===== src/rtl/fpga_cfg_pkg.sv =====
`default_nettype none
`timescale 1ns/1ps
// +----------------------------------------------------------------------+
// | fpga_cfg_pkg : platform-wide datapath width and dimension limit      |
// | Revision     : 1.0                                                    |
// +----------------------------------------------------------------------+
package fpga_cfg_pkg;
  localparam int FP_WIDTH = 32;
  localparam int MAX_DIMS = 50;
endpackage
`default_nettype wire


===== src/rtl/sobol_path_sequencer_pkg.sv =====
`default_nettype none
`timescale 1ns/1ps
// +----------------------------------------------------------------------+
// | sobol_path_sequencer_pkg : shared element tag and sequencer states   |
// | Revision                 : 1.0                                        |
// +----------------------------------------------------------------------+
package sobol_path_sequencer_pkg;
  import fpga_cfg_pkg::*;

  localparam int TAG_DIM_W = $clog2(MAX_DIMS);

  typedef struct packed {
    logic [FP_WIDTH-1:0]  path;
    logic [TAG_DIM_W-1:0] dim;
    logic                 last;
  } sobol_tag_t;

  typedef enum logic [1:0] {
    ST_IDLE  = 2'd0,
    ST_RUN   = 2'd1,
    ST_DRAIN = 2'd2,
    ST_FIN   = 2'd3
  } seq_state_t;
endpackage
`default_nettype wire


===== src/rtl/sobol_path_sequencer_fifo.sv =====
`default_nettype none
`timescale 1ns/1ps
// +----------------------------------------------------------------------+
// | sync_fifo : single-clock FIFO, registered storage, show-ahead head   |
// | Revision  : 1.0                                                       |
// +----------------------------------------------------------------------+
module sync_fifo #(
  parameter int DATA_W = 8,
  parameter int DEPTH  = 8
) (
  input  logic                       clk,
  input  logic                       rst,
  input  logic                       push,
  input  logic [DATA_W-1:0]          din,
  input  logic                       pop,
  output logic [DATA_W-1:0]          dout,
  output logic                       full,
  output logic                       empty,
  output logic [$clog2(DEPTH+1)-1:0] count
);
  localparam int AW = (DEPTH > 1) ? $clog2(DEPTH) : 1;
  localparam int CW = $clog2(DEPTH + 1);

  logic [DATA_W-1:0] mem_q [DEPTH];
  logic [DATA_W-1:0] mem_d [DEPTH];
  logic [AW-1:0]     wr_q, wr_d, rd_q, rd_d;
  logic [CW-1:0]     cnt_q, cnt_d;
  logic              do_push, do_pop;

  assign full    = (cnt_q == CW'(DEPTH));
  assign empty   = (cnt_q == '0);
  assign count   = cnt_q;
  assign dout    = mem_q[rd_q];
  assign do_push = push && !full;
  assign do_pop  = pop && !empty;

  always_comb begin
    mem_d = mem_q;
    wr_d  = wr_q;
    rd_d  = rd_q;
    cnt_d = cnt_q;
    if (do_push) begin
      mem_d[wr_q] = din;
      wr_d        = wr_q + AW'(1);
    end
    if (do_pop) begin
      rd_d = rd_q + AW'(1);
    end
    case ({do_push, do_pop})
      2'b10:   cnt_d = cnt_q + CW'(1);
      2'b01:   cnt_d = cnt_q - CW'(1);
      default: cnt_d = cnt_q;
    endcase
  end

  always_ff @(posedge clk) begin
    if (rst) begin
      wr_q  <= '0;
      rd_q  <= '0;
      cnt_q <= '0;
    end else begin
      wr_q  <= wr_d;
      rd_q  <= rd_d;
      cnt_q <= cnt_d;
    end
  end

  always_ff @(posedge clk) begin
    mem_q <= mem_d;
  end

  a_no_overflow: assert property (@(posedge clk) disable iff (rst) !(push && full));
endmodule
`default_nettype wire


===== src/rtl/sobol_path_sequencer.sv =====
`default_nettype none
`timescale 1ns/1ps
// +----------------------------------------------------------------------+
// | sobol_path_sequencer : drives Sobol draw requests path-major, buffers|
// |                        results and streams them out with path tags   |
// | Revision             : 1.0                                            |
// +----------------------------------------------------------------------+
module sobol_path_sequencer
  import sobol_path_sequencer_pkg::*;
#(
  parameter int WIDTH      = fpga_cfg_pkg::FP_WIDTH,
  parameter int M          = fpga_cfg_pkg::MAX_DIMS,
  parameter int GEN_LAT    = 1,
  parameter int FIFO_DEPTH = 8
) (
  input  logic                   clk,
  input  logic                   rst,
  input  logic                   start,
  input  logic [WIDTH-1:0]       num_paths,
  input  logic [$clog2(M+1)-1:0] num_steps,
  output logic                   busy,
  output logic                   done,
  output logic                   err,
  output logic                   gen_valid_in,
  output logic [WIDTH-1:0]       gen_N,
  output logic [$clog2(M)-1:0]   gen_dim,
  input  logic                   gen_valid_out,
  input  logic [WIDTH-1:0]       gen_sobol,
  output logic                   out_valid,
  input  logic                   out_ready,
  output logic [WIDTH-1:0]       out_data,
  output logic [WIDTH-1:0]       out_path,
  output logic [$clog2(M)-1:0]   out_dim,
  output logic                   out_last
);
  localparam int DW = $clog2(M);
  localparam int SW = $clog2(M + 1);
  localparam int CW = $clog2(FIFO_DEPTH + 1);

  typedef struct packed {
    logic [WIDTH-1:0] path;
    logic [DW-1:0]    dim;
    logic             last;
  } tag_t;

  typedef struct packed {
    logic [WIDTH-1:0] data;
    tag_t             tag;
  } entry_t;

  seq_state_t           state_q, state_d;
  logic [WIDTH-1:0]     paths_q, paths_d;
  logic [SW-1:0]        steps_q, steps_d;
  logic [WIDTH-1:0]     path_q, path_d;
  logic [DW-1:0]        dim_q, dim_d;
  logic                 err_q, err_d;
  logic [GEN_LAT-1:0]   mask_q, mask_d;
  logic [GEN_LAT-1:0]   tag_vld_q, tag_vld_d;
  tag_t [GEN_LAT-1:0]   tag_q, tag_d;

  logic                 req;
  logic                 last_dim, last_req, credit_ok;
  logic                 tag_out_vld;
  int                   occ;
  logic                 fifo_push, fifo_pop, fifo_full, fifo_empty;
  logic [CW-1:0]        fifo_count;
  entry_t               fifo_din, fifo_dout;

  assign tag_out_vld = tag_vld_q[GEN_LAT-1];
  assign last_dim    = (SW'(dim_q) == steps_q - SW'(1));
  assign last_req    = last_dim && (path_q == paths_q - WIDTH'(1));

  // Budget against the tag leaving the pipe rather than the actual push so
  // request issue never depends combinationally on gen_valid_out.
  always_comb begin
    occ = int'(fifo_count) + int'(tag_out_vld);
    for (int i = 0; i < GEN_LAT - 1; i++) begin
      occ = occ + int'(tag_vld_q[i]);
    end
    credit_ok = (occ < FIFO_DEPTH) && !fifo_full;
  end

  always_comb begin
    state_d = state_q;
    paths_d = paths_q;
    steps_d = steps_q;
    path_d  = path_q;
    dim_d   = dim_q;
    req     = 1'b0;
    case (state_q)
      ST_IDLE: begin
        if (start) begin
          paths_d = num_paths;
          steps_d = num_steps;
          path_d  = '0;
          dim_d   = '0;
          state_d = (num_paths == '0 || num_steps == '0) ? ST_FIN : ST_RUN;
        end
      end
      ST_RUN: begin
        if (credit_ok) begin
          req = 1'b1;
          if (last_dim) begin
            dim_d  = '0;
            path_d = path_q + WIDTH'(1);
          end else begin
            dim_d = dim_q + DW'(1);
          end
          if (last_req) state_d = ST_DRAIN;
        end
      end
      ST_DRAIN: begin
        // Second term recovers if the final result was lost to a generator fault.
        if ((fifo_pop && fifo_dout.tag.last) || (fifo_empty && tag_vld_q == '0)) begin
          state_d = ST_FIN;
        end
      end
      ST_FIN:  state_d = ST_IDLE;
      default: state_d = ST_IDLE;
    endcase
  end

  always_comb begin
    tag_d     = tag_q;
    tag_vld_d = tag_vld_q;
    for (int i = GEN_LAT - 1; i > 0; i--) begin
      tag_d[i]     = tag_q[i-1];
      tag_vld_d[i] = tag_vld_q[i-1];
    end
    tag_vld_d[0]     = req;
    tag_d[0].path    = path_q;
    tag_d[0].dim     = dim_q;
    tag_d[0].last    = last_req;
    mask_d           = mask_q >> 1;
    // Results still flying when reset hit have no tag; the mask hides them.
    err_d            = err_q | (!mask_q[0] && (tag_out_vld != gen_valid_out));
    fifo_push        = tag_out_vld && gen_valid_out;
    fifo_din.data    = gen_sobol;
    fifo_din.tag     = tag_q[GEN_LAT-1];
  end

  always_ff @(posedge clk) begin
    if (rst) begin
      state_q   <= ST_IDLE;
      paths_q   <= '0;
      steps_q   <= '0;
      path_q    <= '0;
      dim_q     <= '0;
      err_q     <= 1'b0;
      mask_q    <= '1;
      tag_vld_q <= '0;
      tag_q     <= '0;
    end else begin
      state_q   <= state_d;
      paths_q   <= paths_d;
      steps_q   <= steps_d;
      path_q    <= path_d;
      dim_q     <= dim_d;
      err_q     <= err_d;
      mask_q    <= mask_d;
      tag_vld_q <= tag_vld_d;
      tag_q     <= tag_d;
    end
  end

  sync_fifo #(
    .DATA_W ($bits(entry_t)),
    .DEPTH  (FIFO_DEPTH)
  ) u_fifo (
    .clk   (clk),
    .rst   (rst),
    .push  (fifo_push),
    .din   (fifo_din),
    .pop   (fifo_pop),
    .dout  (fifo_dout),
    .full  (fifo_full),
    .empty (fifo_empty),
    .count (fifo_count)
  );

  assign fifo_pop     = out_valid && out_ready;
  assign out_valid    = !fifo_empty;
  assign out_data     = fifo_empty ? '0 : fifo_dout.data;
  assign out_path     = fifo_empty ? '0 : fifo_dout.tag.path;
  assign out_dim      = fifo_empty ? '0 : fifo_dout.tag.dim;
  assign out_last     = !fifo_empty && fifo_dout.tag.last;
  assign gen_valid_in = req;
  assign gen_N        = req ? (path_q + WIDTH'(1)) : '0;
  assign gen_dim      = req ? dim_q : '0;
  assign busy         = (state_q == ST_RUN) || (state_q == ST_DRAIN);
  assign done         = (state_q == ST_FIN);
  assign err          = err_q;
endmodule
`default_nettype wire

===== config.mk =====
export PLATFORM = ihp-sg13g2
export DESIGN_NAME = sobol_path_sequencer
export DESIGN_NICKNAME = d
export VERILOG_FILES = /design/src/rtl/fpga_cfg_pkg.sv /design/src/rtl/sobol_path_sequencer_pkg.sv /design/src/rtl/sobol_path_sequencer_fifo.sv /design/src/rtl/sobol_path_sequencer.sv
export SDC_FILE = /design/constraint.sdc
export NUM_CORES = 1
export LEC_CHECK = 0
export BUFFER_PORTS_ARGS = -buffer_cell sg13g2_buf_2
export CORE_MARGIN = 20
export CORE_UTILIZATION = 30
export DETAILED_ROUTE_END_ITERATION = 8
export SLEW_MARGIN = 25
export SYNTH_ARGS = -nofsm -noshare
export SYNTH_HDL_FRONTEND = slang
export SYNTH_SLANG_ARGS = --single-unit

===== constraint.sdc =====
create_clock -name clk -period 1.9 [get_ports clk]
set_input_delay 0.285 -clock clk [delete_from_list [all_inputs] [get_ports clk]]
set_output_delay 0.285 -clock clk [all_outputs]
set_load 0.02 [all_outputs]

# [Word level (Yosys, flattened, before mapping)]
# Cells that the tools add are included.
[word_totals] regBits=698 latchBits=0 mem_bits_rw=0 memories=0 mem_bits_ro=0
[classes] magnitude_cmp=4 shifts=0 div_mod_pow=0 n_eq_ne=14 n_mux=29 n_addsub=9 n_reduce_logical=27 n_mul=0 bitwise_logic=4
[op_table] cell="bitwise mux 568 bit" count=1
[op_table] cell="binary-select mux 71 bit (select 3 bit)" count=1
[op_table] cell="demux 71 bit (select 3 bit)" count=1
[op_table] cell="two-way mux 71 bit" count=3
[op_table] cell="two-way mux 32 bit" count=6
[op_table] cell="case mux 32 bit (2 select lines)" count=1
[op_table] cell="adder 32 x 1 -> 32 bit, second input constant" count=1
[op_table] cell="equality test 32 bit" count=1
[op_table] cell="logical NOT 32 bit" count=1
[op_table] cell="subtractor 32 x 1 -> 32 bit, second input constant" count=1
[op_table] cell="two-way mux 6 bit" count=5
[op_table] cell="case mux 6 bit (2 select lines)" count=1
[op_table] cell="logical AND 1 bit" count=11
[op_table] cell="two-way mux 2 bit" count=5
[op_table] cell="inequality test 2 bit, second input constant" count=5
[op_table] cell="greater-or-equal comparator 4 bit, second input constant" count=2
[op_table] cell="inverter 3 -> 4 bit" count=2
[op_table] cell="case mux 2 bit (4 select lines)" count=1
[op_table] cell="case mux 4 bit (2 select lines)" count=1
[op_table] cell="AND reduction 4 bit" count=2
[op_table] cell="adder 3 x 1 -> 3 bit, second input constant" count=2
[op_table] cell="adder 6 x 1 -> 6 bit, second input constant" count=1
[op_table] cell="equality test 2 bit, second input constant" count=3
[op_table] cell="equality test 6 bit" count=1
[op_table] cell="other kinds (20)" count=28

# [Depth between registers and ports, before layout]
# Gate-level depths: netlist of the first run.
[depth] ltp_word=8 ltp_mapped=12 ltp_nobuf=9

# [Hierarchy]
# A second synthesis of the first run with hierarchy kept.
[hier_totals] hier_cells=2629 area_unflattened_um2=64118.2
[modules_own_cells] module="sync_fifo" area_each_um2=49349.8 seq_area_each_um2=28315.5 cells_each=1622 instances=1
[modules_own_cells] module="sobol_path_sequencer" area_each_um2=14768.4 seq_area_each_um2=5878.7 cells_each=1007 instances=1

# [Least setup slack after synthesis of the first run]
# OpenSTA, ideal clock, no wires.
[synth_path] path_kind="register to output" startpoint="register path_q[1]" endpoint="output port gen_N[27]" path_slack_ns=0.150 path_stages_with_launch=12 arrival_ns=1.465 path_cell_list="dfrbpq_1 -> buf_8 -> nand3_1 -> buf_4 -> nor4_2 -> buf_4 -> nand4_1 -> buf_4 -> nor4_2 -> nand2_2 -> xor2_1 -> nor2_1"
[synth_via] elab_chain_cells=2
[synth_rtl] element="from (decl)" line_no="sobol_path_sequencer.sv:54" text="logic [WIDTH-1:0] path_q, path_d;"
[synth_rtl] element="from (signal assigned)" line_no="sobol_path_sequencer.sv:157" text="path_q <= path_d;"
[synth_rtl] element="adder 32 x 1 -> 32 bit" line_no="sobol_path_sequencer.sv:188" text="assign gen_N = req ? (path_q + WIDTH'(1)) : '0;"
[synth_rtl] element="two-way mux 32 bit" line_no="sobol_path_sequencer.sv:188"
[synth_rtl] element="to (decl)" line_no="sobol_path_sequencer.sv:25" text="output logic [WIDTH-1:0] gen_N,"
# Every way passes these cells.

# [Final worst setup path of the first run]
[layout_path] startpoint="register path_q[1]" endpoint="register path_q[30]"
[layout_via] elab_chain_cells=4
[layout_rtl] element="adder 32 x 1 -> 32 bit" line_no="sobol_path_sequencer.sv:105" text="path_d = path_q + WIDTH'(1);"
[layout_rtl] element="two-way mux 32 bit" line_no="sobol_path_sequencer.sv:103" text="if (last_dim) begin"
[layout_rtl] element="two-way mux 32 bit" line_no="sobol_path_sequencer.sv:101" text="if (credit_ok) begin"
[layout_rtl] element="case mux 32 bit (2 select lines)" line_no="sobol_path_sequencer.sv:90" text="case (state_q)"
# Every way passes these cells. The select of a mux whose other input is x is not followed.
# A chain may end at the register's enable or synchronous reset.

==> impl_metrics.csv, run 1 <==
group,metric,value,unit
status,outcome,"finished with violations",
status,violations,"fanout limit, setup timing",
setup_path,end_kind,"flip-flop",
floorplan,rows,119,
setup_path,endpoint,"path_q[30]",
sta,finalCritPeriodShare,125,%
global_route,grt_pass1_vias,23800,
global_route,grt_pass1_wl,178,mm
floorplan,die_h,493,um
clocking,cts_sinks,698,
synth,netlist_area,61700,um^2
floorplan,start_util,30.3,%
setup_path,regToRegEndpoint,"path_q[30]",
clocking,cts_max_level,4,
sta,fin_crit,2.37,ns
pwr,clkPwrFrac,31.1,%
synth,syn_inst,2691,
setup_path,startpoint_type,"flip-flop",
synth,synth_cell_types,36,
global_route,grt_max_degree,17,
sta,slew_violations,0,
placement,dp_hpwl,90.8,mm
global_route,track_usage,6.29,%
sta,fin_skew,0.0430,ns
pwr,peakVddDrop,7.21,mV
pwr,power.density,553,nW/um^2
synth,synth.yosys.seq_area_share,55.4,%
setup_path,critical_path_arrival,2.61,ns
sta,slew_headroom,87.0,%
cells_and_area,syn_to_final_growth,24.3,%
setup_path,worstSetupPathType,"reg -> reg",
pwr,total_power,42400,uW
clocking,clockBufferDepth,3,
setup_path,r2r-start,"path_q[1]",
placement,io_buffers,188,
routing,wl_per_cell,31.6,um
synth,ys_seq_elements,698,
sta,fmax,0.422,GHz
setup_path,rr_worst_depth,20,
cells_and_area,finalNonFillerCells,3829,
clocking,cts-root-buf,"buf_16",
setup_path,r2r_slack,-0.47,ns
routing,drc,0,
clocking,tritoncts,"done",
routing,antenna_left,0,
sta,grt_setup_unrepaired,"yes",
setup_path,critPathSlowestCell,"or3_1",
pwr,leakagePower,8.46,uW
synth,postSynthAreaPerCell,22.9,um^2
pwr,comb_power_share,18.9,%
pwr,switchingPower,8160,uW
routing,dr.pass1.iters,5,
routing,routed_wl,121,mm
clocking,clk_latency,0.38,ns
sta,setup_viol,22,
routing,vias,21900,
floorplan,die_w,493,um
setup_path,worstPathMaxFanout,4,
sta,fin_ws,-0.469,ns
sta,hold_viol,0,
clocking,clkTransAtPathRegs,0.03,ns
placement,gp_congestion,0.520,
setup_path,cpMostUsedCell,"buf_1",
cells_and_area,drive_gt1_share,14.5,%
clocking,cts-buffers-inserted,105,
floorplan,n_tap_cell,0,
setup_path,startpoint,"path_q[1]",
routing,vias_per_cell,5.73,
sta,whs,0.128,ns
setup_path,slowest_delay,0.22,ns
cells_and_area,fin_nets,3897,
setup_path,worstPathCellList,"nand3_1, buf_2, or3_1, nor4_2, buf_2, nand3_1, buf_1, buf_1, buf_1, buf_1, buf_1, buf_1, buf_1, buf_1, buf_2, buf_1, buf_1, and2_1, o21ai_1, a21oi_2",
synth,ys_warn_count,1,
routing,drt-initial-drc-count,876,
placement,placed_cells,3608,
flow_run,cap_violations,0,
sta,drv_fanout,1,
worst_hold_path,min_path_type,"in -> reg",
floorplan,core_area,204000,um^2
floorplan,io_pins,189,
pwr,intPower,34200,uW
pwr,swShare,19.3,%
cells_and_area,n_antenna_cell,0,
floorplan,die_area,244000,um^2
pwr,power_frac_seq,50.1,%
worst_hold_path,whs_path_depth,3,
global_route,grt_overflow,0,
global_route,antenna_found_initial,0,
sta,worst_pin_slew,0.326,ns
setup_path,worstPathRequired,2.14,ns
## cells in the final DEF (no fill, tap or decap), types with 10 or more instances in the layout
| cell type | count |
|---|---|
| tiehi | 698 |
| dfrbpq_1 | 688 |
| mux2_1 | 579 |
| buf_2 | 258 |
| buf_1 | 244 |
| nand2_1 | 170 |
| mux4_1 | 142 |
| a21oi_1 | 134 |
| buf_16 | 117 |
| nor2_1 | 102 |
| nand2b_1 | 83 |
| buf_8 | 64 |
| xnor2_1 | 53 |
| dlygate4sd3_1 | 47 |
| buf_4 | 43 |
| o21ai_1 | 39 |
| nor2b_1 | 37 |
| nand4_1 | 30 |
| inv_1 | 29 |
| nand3_1 | 29 |
| xor2_1 | 27 |
| a21oi_2 | 27 |
| and2_1 | 25 |
| nand3b_1 | 19 |
| nor3_1 | 17 |
| nor4_1 | 14 |
| nor4_2 | 13 |
| or3_1 | 12 |
| and4_1 | 10 |
| dfrbpq_2 | 10 |
## worst min path at each step
stage | to | start | slack, ns
global route | paths_q[4] | num_paths[4] | 0.001
finish | steps_q[3] | num_steps[3] | 0.13
floorplan | steps_q[5] | steps_q[5] | 0.29
global placement | err | err | 0.28
CTS | paths_q[13] | num_paths[13] | 0.05
detailed placement | fifo_din[19] | path_q[12] | 0.29
## through the flow
stage	utilization (%)	setup slack (ns)	TNS, ns	instance area [um^2]
3_3_place_gp	34.0	-0.0322	-0.0322	69400
6_report	37.6	-0.469	-4.57	76700
5_1_grt	37.6	-0.554	-11.65	76700
3_5_place_dp	34.0	-0.0494	-0.0494	69400
2_1_floorplan	-	0.150	0	66700
4_1_cts	36.9	-0.247	-3.90	75200
## registers in the layout, summed over array words and instances, names as in the netlist
name,count
state_q,2
err,1
paths_q,32
steps_q,6
u_fifo.count,4
u_fifo.mem_q,568
dim_q,6
tag_out_vld,1
u_fifo.rd_q,3
mask_q,1
fifo_din,39
path_q,32
u_fifo.wr_q,3
## power groups by stage
stage          clock network, uW  registers, uW  logic [uW]
6_report                   13200          21200        8000
5_1_grt                    13900          21300        8540
4_1_cts                    13300          21200        7470
3_5_place_dp                   0          21400        7370
3_3_place_gp                   0          21400        7320
2_1_floorplan                  0          21200        5640
## synthesized netlist by cell type
cell,number,area (um^2)
a221oi_1,5,72.6
nand2_1,176,1280
a21o_1,6,76.2
nand3_1,29,263
buf_4,13,189
nor2b_1,39,354
mux2_1,579,10500
dfrbpq_1,698,34200
a21oi_2,1,14.5
buf_8,4,94.3
xnor2_1,53,769
mux4_1,142,5410
nor3_1,20,181
nor2_1,107,777
inv_1,29,158
or4_1,9,131
and2_1,27,245
or2_1,6,54.4
mux2_2,2,39.9
or3_1,12,152
nor4_2,7,152
a21oi_1,160,1450
buf_1,243,1760
nor4_1,20,218
xor2_1,27,392
buf_2,72,653
nand4_1,30,327
and4_1,10,145
nand3b_1,19,241
o21ai_1,39,354
tiehi,1,7.26
a22oi_1,9,97.6
nand2b_1,84,762
nand2_2,2,21.8
nor3_2,1,16.3
and3_1,10,127
## layer usage
layer	up-vias	wire length, um	share of wire [%]	global-route usage (%)
Metal5	-	0	0	0
Metal4	0	1860	1.5	0.0493
Metal3	278	60000	50	11.6
Metal2	9922	59100	49	13.7
Metal1	11700	-	-	-
## layout make-up
type                            count  area, um^2
Fill cell                       12200      127000
Sequential cell                   698       34200
Multi-Input combinational cell   1631       24900
Timing Repair Buffer              659        7150
Clock buffer                      114        5170
Tie cell                          698        5070
Inverter                           29         158
## cell families after synthesis
kind of cell	share of synthesized area, %
compound gates	3.35
xor+xnor	1.88
buf+inv	4.63
flops	55.4
mux	25.9
other cells	0.0118
simple gates	8.83
## timing repair
item                       in CTS  in global routing
pin swaps                      18                 37
setup buffers                  53                 34
hold buffers                    0                 47
gates resized for setup        60                108
setup endpoints to repair      82                108
hold endpoints to repair        0                161
## critical path: cells and delay by family, from the launching register on
family                 cells  cell delay (ns)
DFF                        1             0.18
and+or+nand+nor            5             0.75
buffers and inverters     13             1.10
AOI/OAI and AO/OA          2             0.23
No activity file was read; power rests on OpenSTA's default activity.
==> run 2, diff against run 1 <==
--- a/config.mk
+++ b/config.mk
@@ -5,9 +5,10 @@
 export SDC_FILE = /design/constraint.sdc
 export NUM_CORES = 1
 export LEC_CHECK = 0
+export ABC_AREA = 1
 export BUFFER_PORTS_ARGS = -buffer_cell sg13g2_buf_2
 export CORE_MARGIN = 20
-export CORE_UTILIZATION = 30
+export CORE_UTILIZATION = 40
 export DETAILED_ROUTE_END_ITERATION = 8
 export SLEW_MARGIN = 25
 export SYNTH_ARGS = -nofsm -noshare
==> run 2 against run 1 <==
Net effect:
- combinational power is 26% higher
- first-iteration DRC count is 35% higher
- critical path depth is 11 higher
- clock-buffer cell count stayed put
- worst setup slack worse by 1.3 ns
- total power is 8.7% higher
- synthesized cell count is 41% higher
- final cell count is 38% higher
- via count is 31% higher
- register-to-register slack worse by 0.83 ns
- the run still ends with fanout limit, setup timing unresolved
- sequential share of layout area is 0.44 points lower
- clock power hardly changed
==> impl_metrics.csv, run 2 <==
group,metric,value,unit
sta,grt_setup_unrepaired,"yes",
synth,ys_top_cells_by_area,"dfrbpq_1, o21ai_1, nand2_1, a21oi_1, buf_1",
setup_path,endpoint,"gen_N[31]",
pwr,peakVddDrop,31.2,mV
clocking,cts_sinks,698,
routing,antenna_left,0,
cells_and_area,n_antenna_cell,0,
setup_path,rr_worst_depth,36,
floorplan,io_pins,189,
setup_path,startpoint,"path_q[0]",
sta,fmax,0.271,GHz
sta,hold_viol,0,
clocking,clk_latency,0.35,ns
synth,synth.most_common_cell,"o21ai_1",
status,violations,"fanout limit, setup timing",
clocking,cts_max_level,4,
global_route,antenna_found_initial,1,
synth,synthDominantCellAreaShare,57.2,%
synth,synth-compound-area-share,18.3,%
synth,netlist_area,59800,um^2
setup_path,worstSetupPathType,"reg -> out",
global_route,grt_max_degree,17,
setup_path,r2r-start,"path_q[0]",
floorplan,die_h,427,um
routing,wl_per_cell,24.3,um
global_route,track_usage,9.08,%
placement,dpl-instance-area,69700,um^2
setup_path,regToRegEndpoint,"path_q[23]",
global_route,grt_pass1_wl,200,mm
synth,syn_inst,3790,
sta,finalCritPeriodShare,194,%
synth,synthMuxAreaShare,0,%
flow_run,cap_violations,0,
sta,worst_pin_slew,0.322,ns
floorplan,die_w,427,um
floorplan,core_area,148000,um^2
setup_path,critical_path_arrival,3.41,ns
synth,yosysTopAreaCell,"dfrbpq_1",
worst_hold_path,min_path_type,"in -> reg",
setup_path,r2r_slack,-1.30,ns
routing,vias,28800,
setup_path,crit_buf_inv,6,
setup_path,end_kind,"primary output",
placement,gp_congestion,0.519,
setup_path,slowest_delay,0.19,ns
sta,setup_viol,52,
routing,vias_per_cell,5.46,
sta,slew_violations,0,
clocking,clockBufferDepth,3,
floorplan,start_util,40.5,%
synth,ys.flop_type,"dfrbpq_1",
cells_and_area,register_area,34200,um^2
setup_path,critPathSlowestCell,"nand3b_1",
clocking,clkTransAtPathRegs,0.03,ns
setup_path,startpoint_type,"flip-flop",
synth,synth.yosys.seq_area_share,57.2,%
global_route,grt_pass1_vias,30300,
sta,fin_ws,-1.79,ns
setup_path,worstPathRequired,1.62,ns
setup_path,cp.depth,31,
placement,io_buffers,188,
floorplan,rows,101,
pwr,leakagePower,4.83,uW
pwr,power.density,595,nW/um^2
cells_and_area,multi_input_area,21800,um^2
cells_and_area,design_area,77400,um^2
cells_and_area,drive_gt1_share,12.5,%
cells_and_area,largest_register_ffs,568,
synth,synthTopCellsByCount,"o21ai_1, nand2_1, dfrbpq_1",
setup_path,cpMostUsedCell,"nor2_2",
worst_hold_path,min-delay-start,"num_steps[5]",
floorplan,n_tap_cell,0,
synth,ys_seq_elements,698,
cells_and_area,fillCellCount,8325,
sta,fin_crit,3.69,ns
cells_and_area,fin_nets,5341,
placement,dp_worst_setup_slack,-1.02,ns
routing,routed_wl,128,mm
cells_and_area,layout_commonest_cell,"o21ai_1",
status,outcome,"finished with violations",
routing,drt-initial-drc-count,1179,
cells_and_area,final_cell_mix,"o21ai_1, nand2_1, tiehi",
setup_path,worstPathMaxFanout,2,
sta,drv_fanout,1,
synth,synth-xor-area-share,0.752,%
global_route,grt_overflow,0,
synth,ys_warn_count,1,
sta,fin_skew,0.0161,ns
setup_path,path_delay_family,"simple AND/OR/NAND/NOR gates",
synth,synth_cell_types,32,
clocking,cts-root-buf,"buf_16",
routing,dr.pass1.iters,5,
sta,slew_headroom,87.2,%
clocking,tritoncts,"done",
cells_and_area,top_register,"u_fifo.mem_q",
placement,dp_hpwl,97.0,mm
floorplan,die_area,182000,um^2
synth,synth_comb_area_leader,"compound AO/OA/AOI/OAI gates",
cells_and_area,syn_to_final_growth,29.5,%
clocking,cts-buffers-inserted,105,
synth,synth-simple-area-share,16.9,%
synth,postSynthAreaPerCell,15.8,um^2
routing,drc,0,
-- run 2: cell count changes in the layout (fill, tap and decap cells not counted), sizes merged, moves of 75 or more --
cell | previous run | this run
buf | 726 | 1084
a21oi | 161 | 292
nand3 | 29 | 195
a22oi | 9 | 90
mux2 | 581 | 0
nand2b | 84 | 9
o21ai | 39 | 800
nand2 | 178 | 751
inv | 29 | 334
mux4 | 142 | 0
-- run 2: logic make-up after synthesis --
| logic type | count (synthesis) |
|---|---|
| and+or+nand+nor | 1242 |
| AOI/OAI and AO/OA | 1186 |
| DFF | 698 |
| buffers and inverters | 632 |
| xor gates and xnor gates | 31 |
| other | 1 |
-- run 2: worst reg2reg max path, delay by kind of cell (launching register included) --
kind	cells	stage delay [ns]
AOI/OAI and AO/OA	1	0.06
buffers and inverters	16	1.05
DFF	1	0.18
and+or+nand+nor	19	1.78
-- run 2: cell type report --
| cell class | count | share of cell area (%) |
|---|---|---|
| clock buffers | 114 | 6.68 |
| inverters | 334 | 2.43 |
| multi-input cells | 2459 | 28.1 |
| flip-flops and latches | 698 | 44.2 |
| tie cells | 698 | 6.54 |
| repair buffers | 970 | 12.0 |
-- run 2: per-layer routing --
metal | vias up | wire length, um | global-route usage [%]
Metal1 | 15500 | - | -
Metal2 | 12800 | 65000 | 20.8
Metal3 | 457 | 60600 | 15.8
Metal4 | 4 | 2640 | 0.141
Metal5 | - | 29 | 0
-- run 2: repair_timing --
item | in CTS | in global routing
gates resized for setup | 121 | 195
setup buffers | 198 | 62
setup endpoints to repair | 120 | 139
hold buffers | 0 | 0
pin swaps | 22 | 48
-- run 2: how the worst min path moves through the flow --
stage | endpoint | slack, ns | depth (start not counted)
after detailed placement | u_fifo.mem_q[19] | 0.28 | 2
final | steps_q[5] | 0.11 | 3
after global routing | u_fifo.mem_q[184] | 0.02 | 3
after CTS | u_fifo.mem_q[486] | 0.02 | 3
after floorplan | u_fifo.mem_q[100] | 0.27 | 2
after global placement | u_fifo.mem_q[103] | 0.28 | 2
-- run 2: metrics by stage --
stage	instances	hold slack (ns)	total power, uW	util (%)	setup TNS [ns]
finish	5273	0.115	46000	52.5	-40.52
global route	5273	0.0234	48000	52.5	-50.43
CTS	5345	0.0212	45500	52.1	-48.45
detailed placement	5039	0.281	32000	47.3	-18.16
global placement	5038	0.277	31900	47.3	-17.41
floorplan	4487	0.268	28200	-	-15.74
-- run 2: power breakdown --
part | switching (uW) | total (uW) | internal (uW)
combinational | 5980 | 10100 | 4170
sequential | 601 | 22800 | 22200
clock | 4440 | 13100 | 8700
==> run 3, diff against run 2 <==
--- a/config.mk
+++ b/config.mk
@@ -6,10 +6,11 @@
 export NUM_CORES = 1
 export LEC_CHECK = 0
 export ABC_AREA = 1
-export BUFFER_PORTS_ARGS = -buffer_cell sg13g2_buf_2
+export ABC_CLOCK_PERIOD_IN_PS = 4600
 export CORE_MARGIN = 20
 export CORE_UTILIZATION = 40
 export DETAILED_ROUTE_END_ITERATION = 8
+export DONT_BUFFER_PORTS = 1
 export SLEW_MARGIN = 25
 export SYNTH_ARGS = -nofsm -noshare
 export SYNTH_HDL_FRONTEND = slang
==> constraint.sdc (replaced) <==
create_clock -name clk -period 4.6 [get_ports clk]
set_input_delay 0.69 -clock clk [delete_from_list [all_inputs] [get_ports clk]]
set_output_delay 0.69 -clock clk [all_outputs]
set_load 0.02 [all_outputs]
==> run 3 against run 2 <==
Net effect:
- the run ends with fanout limit unresolved
- global-route usage shrank 0.77 points
- hold slack gained 0.17 ns
- design area shrank 8.9%
- non-clock buffer count shrank 597
- critical path type unchanged
- sequential share of layout area grew 4.3 points
==> impl_metrics.csv, run 3 (synthesis gave the netlist of run 2 again) <==
group,metric,value,unit
sta,hold_viol,0,
cells_and_area,syn_to_final_growth,17.9,%
sta,worst_pin_slew,0.437,ns
setup_path,worstPathMaxFanout,6,
sta,drv_fanout,1,
cells_and_area,fillCellCount,8649,
cells_and_area,top_register,"u_fifo.mem_q",
routing,drc,0,
sta,fin_ws,0.430,ns
sta,fin_crit,4.17,ns
pwr,power.density,255,nW/um^2
global_route,track_usage,8.31,%
cells_and_area,multi_input_area,21500,um^2
cells_and_area,final_cell_mix,"o21ai_1, nand2_1, dfrbpq_1, tiehi, buf_1",
sta,slew_headroom,82.6,%
placement,gp_congestion,0.524,
routing,vias_per_cell,5.62,
sta,finalCritPeriodShare,90.7,%
placement,io_buffers,0,
floorplan,die_h,427,um
floorplan,n_tap_cell,0,
worst_hold_path,whs_path_depth,2,
sta,fmax,0.240,GHz
sta,fin_skew,0.0431,ns
pwr,total_power,17900,uW
placement,placed_cells,4559,
routing,wl_per_cell,25.2,um
clocking,clockBufferDepth,3,
cells_and_area,n_antenna_cell,0,
placement,dpl-instance-area,65300,um^2
setup_path,slowest_delay,0.23,ns
floorplan,core_area,148000,um^2
routing,routed_wl,118,mm
placement,dp_worst_setup_slack,0.676,ns
floorplan,die_area,182000,um^2
status,outcome,"finished with violations",
clocking,cts_hold_buf,0,
pwr,peakVddDrop,6.69,mV
clocking,clkTransAtPathRegs,0.03,ns
global_route,antenna_found_initial,0,
setup_path,end_kind,"primary output",
global_route,grt_max_degree,55,
status,violations,"fanout limit",
cells_and_area,register_area,34200,um^2
global_route,grt_pass1_wl,183,mm
routing,vias,26300,
setup_path,critical_path_arrival,3.48,ns
setup_path,worstPathRequired,3.91,ns
clocking,cts-buffers-inserted,105,
cells_and_area,layout_commonest_cell,"o21ai_1",
clocking,cts_max_level,4,
clocking,cts_sinks,698,
sta,slew_violations,0,
setup_path,rr_worst_depth,21,
global_route,grt_pass1_vias,27600,
clocking,tritoncts,"done",
routing,dr.pass1.iters,4,
floorplan,rows,101,
setup_path,cpMostUsedCell,"nor2_2",
sta,setup_viol,0,
cells_and_area,largest_register_ffs,568,
pwr,leakagePower,5.14,uW
routing,drt-initial-drc-count,1070,
routing,antenna_left,0,
setup_path,critPathSlowestCell,"dfrbpq_1",
floorplan,start_util,40.5,%
cells_and_area,fin_nets,4744,
floorplan,io_pins,189,
floorplan,die_w,427,um
cells_and_area,drive_gt1_share,3.25,%
placement,dp_hpwl,92.1,mm
worst_hold_path,min_path_type,"reg -> reg",
setup_path,startpoint_type,"flip-flop",
global_route,grt_overflow,0,
flow_run,cap_violations,0,
clocking,clk_latency,0.38,ns
cells_and_area,finalNonFillerCells,4676,
clocking,cts-root-buf,"buf_16",
setup_path,worstSetupPathType,"reg -> out",
cells_and_area,design_area,70500,um^2
sta,tns,0,ns
==> run 3: repair_timing <==
action                     CTS  global route
gates resized for setup      0             2
hold endpoints to repair     0             0
setup endpoints to repair    0             4
setup buffers                0             3
==> run 3: worst paths after layout <==
| kind | startpoint | endpoint | slack, ns |
|---|---|---|---|
| max reg2reg | paths_q[1] | state_q[1] | 0.73 |
| min reg2reg | u_fifo.mem_q[357] | u_fifo.mem_q[357] | 0.28 |
| min | u_fifo.mem_q[357] | u_fifo.mem_q[357] | 0.28 |
| max | path_q[0] | gen_N[31] | 0.43 |
==> run 3: power breakdown <==
| part | switching [uW] | internal (uW) |
|---|---|---|
| sequential | 259 | 9150 |
| combinational | 2160 | 947 |
| clock | 1830 | 3590 |
==> run 3: critical path: cells and delay by family, from the launching register on <==
kind | cells | cell delay, ns
xor gates and xnor gates | 1 | 0.14
and+or+nand+nor | 24 | 2.49
buffers and inverters | 4 | 0.25
DFF | 1 | 0.23
==> run 3: layer usage <==
| layer | vias to the layer above | global-route usage [%] | wire, um |
|---|---|---|---|
| Metal5 | - | 0 | 71 |
| Metal3 | 312 | 14.8 | 56700 |
| Metal4 | 6 | 0.00456 | 1840 |
| Metal2 | 11700 | 18.8 | 59200 |
| Metal1 | 14300 | - | - |
==> run 3: through the flow <==
stage	util, %	hold WS, ns
2_1_floorplan	-	0.268
3_3_place_gp	44.3	0.278
3_5_place_dp	44.3	0.281
4_1_cts	47.8	0.289
5_1_grt	47.8	0.154
6_report	47.8	0.284
==> run 3: cell type report <==
class                   count  share of cell area, %
multi-input cells        2459                   30.5
repair buffers            373                   3.85
tie cells                 698                   7.19
flip-flops and latches    698                   48.5
inverters                 334                   2.61
clock buffers             114                   7.33
